$ cat src/rtl/rca_seq_ctrl.sv
// Multi-precision add/subtract sequencer: runs one shared W-bit ripple-carry
// slice over N cycles to produce an N*W-bit result with a registered inter-slice carry.

module rca #(
   parameter int unsigned W = 16
) (
   output logic [W-1:0] sum,
   output logic         c_out,
   input  logic [W-1:0] a,
   input  logic [W-1:0] b,
   input  logic         c_in
);

   logic [W:0] c;

   // Bit-level ripple chain
   always_comb begin
      c    = '0;
      sum  = '0;
      c[0] = c_in;
      for (int i = 0; i < int'(W); i++) begin
         sum[i]   = a[i] ^ b[i] ^ c[i];
         c[i+1]   = (a[i] & b[i]) | (c[i] & (a[i] ^ b[i]));
      end
   end

   assign c_out = c[W];

endmodule

module rca_seq_ctrl #(
   parameter int unsigned W = 16,
   parameter int unsigned N = 4
) (
   input  logic           clk,
   input  logic           rst_n,
   input  logic           in_valid,
   output logic           in_ready,
   input  logic [N*W-1:0] in_a,
   input  logic [N*W-1:0] in_b,
   input  logic           in_sub,
   output logic           out_valid,
   input  logic           out_ready,
   output logic [N*W-1:0] sum,
   output logic           c_out,
   output logic           ovf,
   output logic           zero,
   output logic           busy
);

   localparam int unsigned DW    = N * W;
   localparam int unsigned IDX_W = (N > 1) ? $clog2(N) : 1;

   typedef enum logic [1:0] {
      IDLE = 2'd0,
      RUN  = 2'd1,
      DONE = 2'd2
   } state_t;

   state_t          state;
   logic [DW-1:0]   a_q;
   logic [DW-1:0]   b_q;
   logic            sub_q;
   logic            carry_q;
   logic [IDX_W-1:0] idx;

   logic [W-1:0]    a_slice;
   logic [W-1:0]    b_eff;
   logic            c_in;
   logic [W-1:0]    s_slice;
   logic            s_cout;
   logic [DW-1:0]   sum_next;
   logic            last;

   // Operand slice selection and result merge for the current index
   always_comb begin
      a_slice  = a_q[32'(idx) * W +: W];
      b_eff    = sub_q ? ~b_q[32'(idx) * W +: W] : b_q[32'(idx) * W +: W];
      c_in     = (idx == '0) ? sub_q : carry_q;
      sum_next = sum;
      sum_next[32'(idx) * W +: W] = s_slice;
      last     = (idx == IDX_W'(N - 1));
   end

   rca #(.W(W)) u_rca (
      .sum   (s_slice),
      .c_out (s_cout),
      .a     (a_slice),
      .b     (b_eff),
      .c_in  (c_in)
   );

   always_ff @(posedge clk or negedge rst_n) begin
      if (!rst_n) begin
         state     <= IDLE;
         in_ready  <= 1'b0;
         out_valid <= 1'b0;
         busy      <= 1'b0;
         sum       <= '0;
         c_out     <= 1'b0;
         ovf       <= 1'b0;
         zero      <= 1'b0;
         a_q       <= '0;
         b_q       <= '0;
         sub_q     <= 1'b0;
         carry_q   <= 1'b0;
         idx       <= '0;
      end else begin
         case (state)
            IDLE: begin
               in_ready <= 1'b1;
               if (in_valid && in_ready) begin
                  a_q      <= in_a;
                  b_q      <= in_b;
                  sub_q    <= in_sub;
                  idx      <= '0;
                  in_ready <= 1'b0;
                  busy     <= 1'b1;
                  state    <= RUN;
               end
            end
            RUN: begin
               sum     <= sum_next;
               carry_q <= s_cout;
               idx     <= IDX_W'(idx + 1'b1);
               if (last) begin
                  // Flags come from the top slice, which only exists in this cycle
                  c_out     <= s_cout;
                  ovf       <= (a_slice[W-1] == b_eff[W-1]) && (s_slice[W-1] != a_slice[W-1]);
                  zero      <= (sum_next == '0);
                  idx       <= '0;
                  busy      <= 1'b0;
                  out_valid <= 1'b1;
                  state     <= DONE;
               end
            end
            DONE: begin
               if (out_ready) begin
                  out_valid <= 1'b0;
                  in_ready  <= 1'b1;
                  state     <= IDLE;
               end
            end
            default: begin
               state <= IDLE;
            end
         endcase
      end
   end

endmodule

$ cat config.mk
export PLATFORM = asap7
export DESIGN_NAME = rca_seq_ctrl
export DESIGN_NICKNAME = d
export VERILOG_FILES = /design/src/rtl/rca_seq_ctrl.sv
export SDC_FILE = /design/constraint.sdc
export NUM_CORES = 1
export LEC_CHECK = 0
export ABC_CLOCK_PERIOD_IN_PS = 1030
export BUFFER_PORTS_ARGS = -buffer_cell BUFx2_ASAP7_75t_R
export CAP_MARGIN = 20
export CELL_PAD_IN_SITES_DETAIL_PLACEMENT = 0
export CELL_PAD_IN_SITES_GLOBAL_PLACEMENT = 2
export CORE_ASPECT_RATIO = 0.75
export CORE_MARGIN = 1
export CORE_UTILIZATION = 35
export CORNER = BC
export CTS_BUF_LIST = BUFx8_ASAP7_75t_R
export DETAILED_ROUTE_END_ITERATION = 16
export PLACE_DENSITY = 0.76
export SYNTH_ARGS = -nofsm -noshare
export SYNTH_HDL_FRONTEND = slang
export SYNTH_SLANG_ARGS = --single-unit
$ cat constraint.sdc
# times in ps, capacitances in fF
create_clock -name clk -period 1030 [get_ports clk]
set_input_delay 206 -clock clk [delete_from_list [all_inputs] [get_ports clk]]
set_output_delay 206 -clock clk [all_outputs]
set_load 10 [all_outputs]
==> metrics, run 1 <==
outcome=finished, final reports clean; TritonCTS Sinks=204; Seq cells post-synth=204; fin area=185 um2; fillers=around 2400; WL final=4160 um; Die Ht=20.3 um; via count of the first global-routing pass=10400; CTS tree=built; number of remaining DRC errors=0; global route total overflow=0; postcts setup bufs=0; die width=around 26 um; Setup crit start=idx[1]$_DFFE_PN0P_; Post-Synthesis Cells=1092; drt first-iter violations=236; CP max FO=104; minimum clock period=roughly 870 ps; most frequent cells in the layout=204 x DFFASRHQNx1, 204 x TIEHIx1, 201 x BUFx2; first-pass GRT wire length=6150 um; slowest CP cell=FAx1; max-slew violations=0; Starting Density=35.6%; Syn-to-layout area delta=18.2%; Worst Setup Path Type=register to register; cell repeated most along the worst path=FAx1; cts hold-fix bufs=0; Clock Root Buffer=BUFx8; largest net degree at the start of global routing=roughly 120; crit share post-route=~84%; post-DP HPWL=3010 um; Cell variety after synth=38; row count=67; Core ar.=between 400 and 500 um2; FF-to-FF Start=idx[1]$_DFFE_PN0P_; post-synthesis xor/xnor area fraction=under 10%; number of diodes=0; RePlAce Congestion=0.570; Worst-Margin Slew=approximately 290 ps; number of synthesis warnings=1; I/O Buffers=202; final hold viol count=0; setup TNS=0 ps; startpoint types=register; Simple-Gate Fraction of Synth Area=18.7%; cts repair resizes=0; DIE AREA=537 um2; main combinational cell family by area after synthesis=compound AO/OA/AOI/OAI gates; skew final=~3.8 ps; Num CTS Buffers=25; Synth Cell Area=~160 um2; share of synthesized cell area in full adder, half adder and majority cells=under 10%; RSZ-0062 raised after global routing=no; post-synthesis compound-gate area fraction=20.8%; routed length per instance=2.59 um; HP Class=register to register; antenna-violating nets left=0; busiest layer in global routing=M2; M4 Use GR=under 10%; Max Cap Viol=0; endpoints failing setup=0; global-route track usage on M3=17.2%; fraction of layout cells with a size suffix above 1=about 28%; Clock Path Buffers=3; Hold Startpoint=in_ready$_DFFE_PN0P_; crit-path max cell delay=77 ps; final net count=approximately 1600; TritonRoute pass-1 iters=4; max frequency=roughly 1200 MHz; GRT Total Usage=9.21%; clock-pin slew on the worst setup and hold paths=13 ps; vias=11300; Worst EP arrival=917 ps; placed cell area=~180 um2; Syn Area/Cell=~0.14 um2; Seq/Total Area, Yosys=roughly half; M2 Use GR=23.2%; vias per cell=7.04; headroom to the max-slew limit=10.0%; clock latency on the worst-skew pair=about 62 ps; Required @ worst endpoint=1078 ps; H-tree depth=1; I/O Pins=203; CP Capture Type=register
-- path summary, 6_finish.rpt --
path	slack, ps	end	cells after the start
setup / recovery	161	zero$_DFFE_PN0P_	40
hold / removal	40	in_ready$_DFFE_PN0P_	1
setup reg to reg	161	zero$_DFFE_PN0P_	40
hold reg to reg	40	in_ready$_DFFE_PN0P_	1
max in group asynchronous	678	a_q[38]$_DFFE_PN0P_	2
min in group asynchronous	175	b_q[45]$_DFFE_PN0P_	1
-- sequential cells by signal, indices dropped and copies added (netlist names), 2 cells and up --
name,count
state,2
a_q,64
sum,64
b_q,64
idx,2
-- cell usage after synthesis, drive strengths merged --
| cell | count | area share, % |
|---|---|---|
| OR3 | 3 | 0.18 |
| AND5 | 8 | 0.60 |
| OA21 | 49 | 3.2 |
| INV | 120 | 3.4 |
| AND4 | 14 | 0.91 |
| NAND2 | 85 | 4.8 |
| OAI21 | 31 | 2.3 |
| TIEHI | 1 | 0.028 |
| OA211 | 36 | 2.7 |
| NOR2 | 132 | 7.4 |
| MAJ | 1 | 0.084 |
| AND2 | 17 | 1.0 |
| AO32 | 3 | 0.22 |
| AND3 | 35 | 2.0 |
| AO22 | 4 | 0.34 |
| OR2 | 32 | 1.8 |
| AO21 | 185 | 10 |
| BUF | 76 | 3.8 |
| FA | 15 | 2.0 |
| NOR3 | 1 | 0.10 |
| XOR2 | 2 | 0.20 |
| XNOR2 | 16 | 1.7 |
| OA222 | 1 | 0.11 |
| OA22 | 2 | 0.19 |
| DFFASRHQN | 204 | 49 |
| AOI21 | 19 | 1.4 |
-- layout make-up --
cell class	count	area [um2]	area share, %
clock buffer	31	5.42	2.93
clock inverter	11	0.510	0.275
inverter	120	5.34	2.88
multi-input combinational	691	68.1	36.7
sequential	204	77.3	41.7
tap	134	3.91	2.11
tie	204	8.92	4.82
timing repair buffer	212	15.7	8.50
-- layer usage --
metal  vias to the layer above  routed length [um]  share of wire [%]
M1                        4063                   -                  -
M2                        6346                1740                 42
M3                         729                1880                 45
M4                         176                 379                9.1
M5                           2                 166                4.0
M6                           0                   2              0.048
M7                           -                   0                  0
-- cell families (layout without fill, tap and decap cells) --
| logic type | Yosys count | after routing |
|---|---|---|
| AO/OA/AOI/OAI | 330 | 330 |
| buffers and inverters | 196 | 374 |
| adder cells (fa/ha/maj) | 16 | 16 |
| other | 1 | 204 |
| AND/OR/NAND/NOR | 327 | 327 |
| flip-flops | 204 | 204 |
| XOR/XNOR | 18 | 18 |
-- critical path: cells and delay by family, from the launching register on --
| kind | cells | cell delay, ps |
|---|---|---|
| buf+inv | 15 | 217 |
| simple gates | 3 | 88 |
| compound gates | 6 | 96 |
| flops | 1 | 57 |
| fa+ha+maj | 15 | 320 |
| xor+xnor | 1 | 28 |
-- through the flow --
stage	cells	hold slack, ps	util (%)	worst slack, ps
CTS	1607	40.4	42.0	191
floorplan	1295	38.0	-	247
global route	1607	41.9	42.0	131
global placement	1565	39.3	40.7	201
detailed placement	1565	40.1	40.7	194
finish	1607	40.1	42.0	161
Power of run 1 is left out: the tool's default activity adds up to more than one toggle a clock period on the data nets, which glitch-free logic cannot reach.
==> run 2, diff against run 1 <==
Settings changed: ABC_AREA set to 1, ABC_CLOCK_PERIOD_IN_PS 1030 to 780, PLACE_DENSITY 0.76 to 0.79.
Clock period 1030 ps to 780 ps, I/O delays scaled along.
==> run 2 against run 1 <==
Net effect:
- the run now ends with max-slew violations unresolved
- critical path depth is 5 higher
- setup slack worse by 130 ps
- sequential share of layout area is 1.9 points lower
- area after synthesis is 5.1% higher
- wire length is 5.3% higher
- flip-flop and latch count stayed put
- clock-buffer cell count is 2 lower
- non-clock buffer count is 22 higher
- via count is 5.5% higher
- cell count is 6.0% higher
==> metrics, run 2 <==
Seq/Total Area, Yosys=between 40% and 50%; Worst Reg-to-Reg Cells=45; post-DP HPWL=about 3300 um; Num CTS Buffers=24; die width=27.1 um; antenna-violating nets left=0; global route total overflow=0; cell taking the most area after synthesis=DFFASRHQNx1; max-slew violations=76; endpoints failing setup=0; top-count cell post-synth=DFFASRHQNx1; Seq cells post-synth=~200; GRT Total Usage=a little under a tenth; via count of the first global-routing pass=10900; RePlAce Congestion=approximately 0.58; Worst-Margin Slew=428 ps; fraction of layout cells with a size suffix above 1=20.8%; drt first-iter violations=323; violated checks=max-slew violations; clock latency on the worst-skew pair=64 ps; number of remaining DRC errors=0; vias per cell=7.01; Syn Area/Cell=0.141 um2; Syn-to-layout area delta=17.7%; CTS tree=built; vias=11900; Required @ worst endpoint=about 840 ps; outcome=finished, violations left; Die Ht=20.8 um; number of diodes=0; startpoint types=register; final hold viol count=0; FF-to-FF Start=idx[1]$_DFFE_PN0P_; TritonCTS Sinks=204; Cell variety after synth=31; Inst Count DP=1657; headroom to the max-slew limit=-33.7%; minimum clock period=745 ps; main combinational cell family by area after synthesis=compound AO/OA/AOI/OAI gates; I/O Pins=203; final net count=1699; cell repeated most along the worst path=FAx1; row count=69; number of synthesis warnings=1; Hold Startpoint=out_valid$_DFFE_PN0P_; Clock Root Buffer=BUFx8; HP Class=register to register; H-tree depth=1; worst hold stages=1; Worst EP arrival=802 ps; Post-Synthesis Cells=~1200; TritonRoute pass-1 iters=6; routed length per instance=approximately 2.6 um; largest net degree at the start of global routing=about 120; Most used DFF post-synth=DFFASRHQNx1; Simple-Gate Fraction of Synth Area=roughly 20%; synth cell count leaders=204 x DFFASRHQNx1, 189 x AO21x1, 170 x INVx1; Async SR Flop Fraction=100%; fillers=roughly 2400; WL final=~4400 um; Setup crit start=idx[1]$_DFFE_PN0P_; I/O Buffers=202; share of synthesized cell area in full adder, half adder and majority cells=1.86%; crit share post-route=95.5%; Core ar.=~470 um2; largest registers=a_q x64, b_q x64, sum x64; DIE AREA=562 um2; final cell count without fillers=~1700; Synth area leaders=DFFASRHQNx1 47%, AO21x1 10%, NOR2x1 8.9%; cts hold-fix bufs=0; post-synthesis compound-gate area fraction=20.8%; CP max FO=8; delay-heaviest family, CP=adder cells; cts repair resizes=0; Worst Setup Path Type=register to register; skew final=4.58 ps; Synth Cell Area=~160 um2; post-synthesis xor/xnor area fraction=1.46%; clock-pin slew on the worst setup and hold paths=approximately 12 ps; setup TNS=0 ps; CP Capture Type=register; most frequent cells in the layout=204 x DFFASRHQNx1, 204 x TIEHIx1, 201 x BUFx2; number of cells on the critical path=45; first-pass GRT wire length=6490 um; max frequency=1340 MHz; Starting Density=35.4%; crit-path max cell delay=54 ps; Critical path buffers and inverters=16; slowest CP cell=FAx1; Max Cap Viol=0; Synth top area share=roughly 47%; Clock Path Buffers=3
-- run 2: path summary, 6_finish.rpt --
path                       slack (ps)                    end
setup / recovery                   35       zero$_DFFE_PN0P_
hold / removal                     39  out_valid$_DFFE_PN0P_
setup reg to reg                   35       zero$_DFFE_PN0P_
hold reg to reg                    39  out_valid$_DFFE_PN0P_
max in group asynchronous         447    a_q[60]$_DFFE_PN0P_
min in group asynchronous         115    sum[58]$_DFFE_PN0P_
-- run 2: worst reg2reg max path, delay by kind of cell, from the launching register on --
family | cells | stage delay [ps]
fa+ha+maj | 15 | 297
flops | 1 | 43
compound gates | 3 | 43
simple gates | 10 | 122
xor+xnor | 1 | 22
buf+inv | 16 | 212
-- run 2: per-stage QoR --
stage / hold WS [ps] / worst slack, ps / util, % / instance area, um2
after floorplan: 37.1 / 0.933 / - / 174
after global placement: 38.5 / -11.2 / 40.3 / 188
after detailed placement: 38.9 / -18.9 / 40.3 / 188
after CTS: 39.2 / 15.8 / 41.5 / 193
after global routing: 39.8 / -2.87 / 41.6 / 194
final: 38.9 / 34.8 / 41.6 / 194
-- run 2: area by class of cell --
class | instances | area (um2) | area share, %
Timing Repair Buffer | 234 | 17.8 | 9.17
Clock inverter | 12 | 0.612 | 0.316
Inverter | 174 | 7.87 | 4.06
Multi-Input combinational cell | 709 | 72.3 | 37.3
Clock buffer | 29 | 5.07 | 2.62
Tap cell | 138 | 4.02 | 2.08
Tie cell | 204 | 8.92 | 4.60
Sequential cell | 204 | 77.3 | 39.9
-- run 2: kinds of logic after synthesis --
group	after synthesis
buf+inv	253
other cells	1
flops	204
fa+ha+maj	15
simple gates	353
compound gates	326
xor+xnor	15
-- run 2: what timing repair did --
action,in CTS,in global routing
setup endpoints to repair,1,1
pin swaps,1,2
setup buffers,1,5
-- run 2: metal layers --
| layer | wire length, um | track usage [%] |
|---|---|---|
| M5 | 154 | 1.89 |
| M4 | 412 | 2.70 |
| M2 | 1750 | 23.1 |
| M6 | 0 | 0 |
| M7 | 0 | 0 |
| M3 | 2070 | 18.0 |
Power of run 2 is left out for the same reason.
==> run 3, diff against run 2 <==
Settings changed: CTS_BUF_LIST BUFx8_ASAP7_75t_R to unset, SYNTH_HIERARCHICAL set to 1, SYNTH_MINIMUM_KEEP_SIZE set to 0.
==> run 3 against run 2 <==
Net effect:
- the flow now finishes without violations
- sequential share of layout area shrank 0.13 points
- non-clock buffer count shrank 4
- first-iteration DRC count grew 13%
- flip-flop and latch count is the same
- maximum frequency shrank 3.9%
- area after synthesis grew 0.65%
- wire length shrank 1.4%
- synthesized cell count grew 0.86%
- cell area grew 0.32%
- global-route usage shrank 0.20 points
- hold slack gained 8.7 ps
- critical endpoint unchanged
- largest cell class unchanged
==> metrics, run 3 <==
Async SR Flop Fraction=100%; startpoint types=register; vias per cell=6.98; die width=27.1 um; Util after Layout=a little over two fifths; largest net degree at the start of global routing=about 110; Num CTS Buffers=13; Core ar.=about 470 um2; cts hold-fix bufs=0; fillers=approximately 2500; CP Capture Type=register; Post-Synthesis Cells=1177; skew final=7.97 ps; row count=just under 70; Starting Density=approximately 36%; Max Cap Viol=0; RSZ-0062 raised after global routing=yes; TritonRoute pass-1 iters=4; Required @ worst endpoint=839 ps; post-DP HPWL=between 3000 and 4000 um; CTS tree=built; final net count=between 1500 and 2000; I/O Pins=203; minimum clock period=775 ps; Synth Cell Area=166 um2; Synth top area share=46.6%; vias=11800; hold slack=47.6 ps; M2 wire length=1810 um; max frequency=about 1300 MHz; number of synthesis warnings=33; DIE AREA=between 500 and 600 um2; headroom to the max-slew limit=21.7%; cell taking the most area after synthesis=DFFASRHQNx1; crit share post-route=99.4%; most frequent cells in the layout=204 x DFFASRHQNx1, 204 x TIEHIx1, 203 x BUFx2; synth cell count leaders=204 x DFFASRHQNx1, 201 x AO21x1, 170 x NOR2x1; top-count cell post-synth=DFFASRHQNx1; M4 wire length=between 300 and 400 um; Syn-to-layout area delta=17.3%; number of diodes=0; routed length per instance=roughly 2.6 um; Clock Path Buffers=3; Most used DFF post-synth=DFFASRHQNx1; endpoints failing setup=0; Die Ht=20.8 um; global route total overflow=0; antenna-violating nets left=0; HP Class=register to register; CP max FO=6; Worst-Margin Slew=250 ps; Cell variety after synth=35; Synth area leaders=DFFASRHQNx1 47%, AO21x1 11%, NOR2x1 9.0%; worst hold stages=2; H-tree depth=1; Worst Setup Path Type=register to register; max-slew violations=0; clock latency on the worst-skew pair=65 ps; TritonCTS Sinks=204; I/O Buffers=between 200 and 250; pre-CTS WS=-3.72 ps; GRT Total Usage=a little under a tenth; largest registers=a_q x64, b_q x64, sum x64; Seq cells post-synth=approximately 200; Worst Reg-to-Reg Cells=47; clock-pin slew on the worst setup and hold paths=16 ps; Syn Area/Cell=0.141 um2; WL final=4320 um; Worst EP arrival=between 800 and 900 ps; Final WS setup=4.83 ps; outcome=finished, final reports clean; number of remaining DRC errors=0; Clock Root Buffer=BUFx8; final hold viol count=0; fraction of layout cells with a size suffix above 1=between 20% and 30%; RePlAce Congestion=0.572; via count of the first global-routing pass=10800; first-pass GRT wire length=6380 um; slowest CP cell=DFFASRHQNx1; M3 wire len=1960 um; drt first-iter violations=366; crit-path max cell delay=roughly 50 ps; Seq/Total Area, Yosys=46.6%
## run 3: critical path, delay by kind of cell, from the launching register on
family | cells | cell delay, ps
and+or+nand+nor | 9 | 92
xor gates and xnor gates | 1 | 22
AOI/OAI and AO/OA | 3 | 53
DFF | 1 | 51
adders and majority gates | 16 | 378
buffers and inverters | 18 | 167
## run 3: final cells by class
type                       instances  area [um2]  area share [%]
sequential                       204        77.3            39.8
tap                              138        4.02            2.07
multi-input combinational        731        73.6            37.8
timing repair buffer             230        17.6            9.04
clock inverter                     4       0.423           0.217
inverter                         166        8.35            4.29
clock buffer                      17        4.34            2.23
tie                              204        8.92            4.59
## run 3: timing repair
| item | in CTS | in global routing |
|---|---|---|
| pin swaps | 0 | 1 |
| resized for setup | 2 | 0 |
| setup buffers | 5 | 2 |
| endpoints found under the setup margin | 1 | 1 |
## run 3: final timing paths
path | slack, ps | start | end
min | 48 | a_q[20]$_DFFE_PN0P_ | a_q[20]$_DFFE_PN0P_
max in group asynchronous | 503 | rst_n | b_q[52]$_DFFE_PN0P_
max | 5 | idx[0]$_DFFE_PN0P_ | zero$_DFFE_PN0P_
min in group asynchronous | 123 | rst_n | a_q[25]$_DFFE_PN0P_
min reg2reg | 48 | a_q[20]$_DFFE_PN0P_ | a_q[20]$_DFFE_PN0P_
max reg2reg | 5 | idx[0]$_DFFE_PN0P_ | zero$_DFFE_PN0P_
## run 3: stage by stage
stage | setup TNS [ps] | instances | instance area (um2)
floorplan | 0 | 1380 | 175
global placement | 0 | 1665 | 189
detailed placement | -3.72 | 1665 | 189
CTS | 0 | 1691 | 194
global route | -28.3 | 1694 | 195
finish | 0 | 1694 | 195
## run 3: per-layer routing
metal / GRT usage [%] / vias to the layer above
M6: 0 / 0
M5: 1.85 / 2
M1: - / 4269
M2: 23.3 / 6649
M3: 17.0 / 743
M7: 0 / -
M4: 2.50 / 166
## run 3: kinds of logic after synthesis
group,count (synthesis),share of synthesized area (%)
AND/OR/NAND/NOR,363,19.8
AO/OA/AOI/OAI,335,20.8
buffers and inverters,241,9.03
flip-flops,204,46.6
XOR/XNOR,17,1.64
adder cells (fa/ha/maj),16,1.97
other,1,0.0264
Power of run 3 is left out for the same reason.
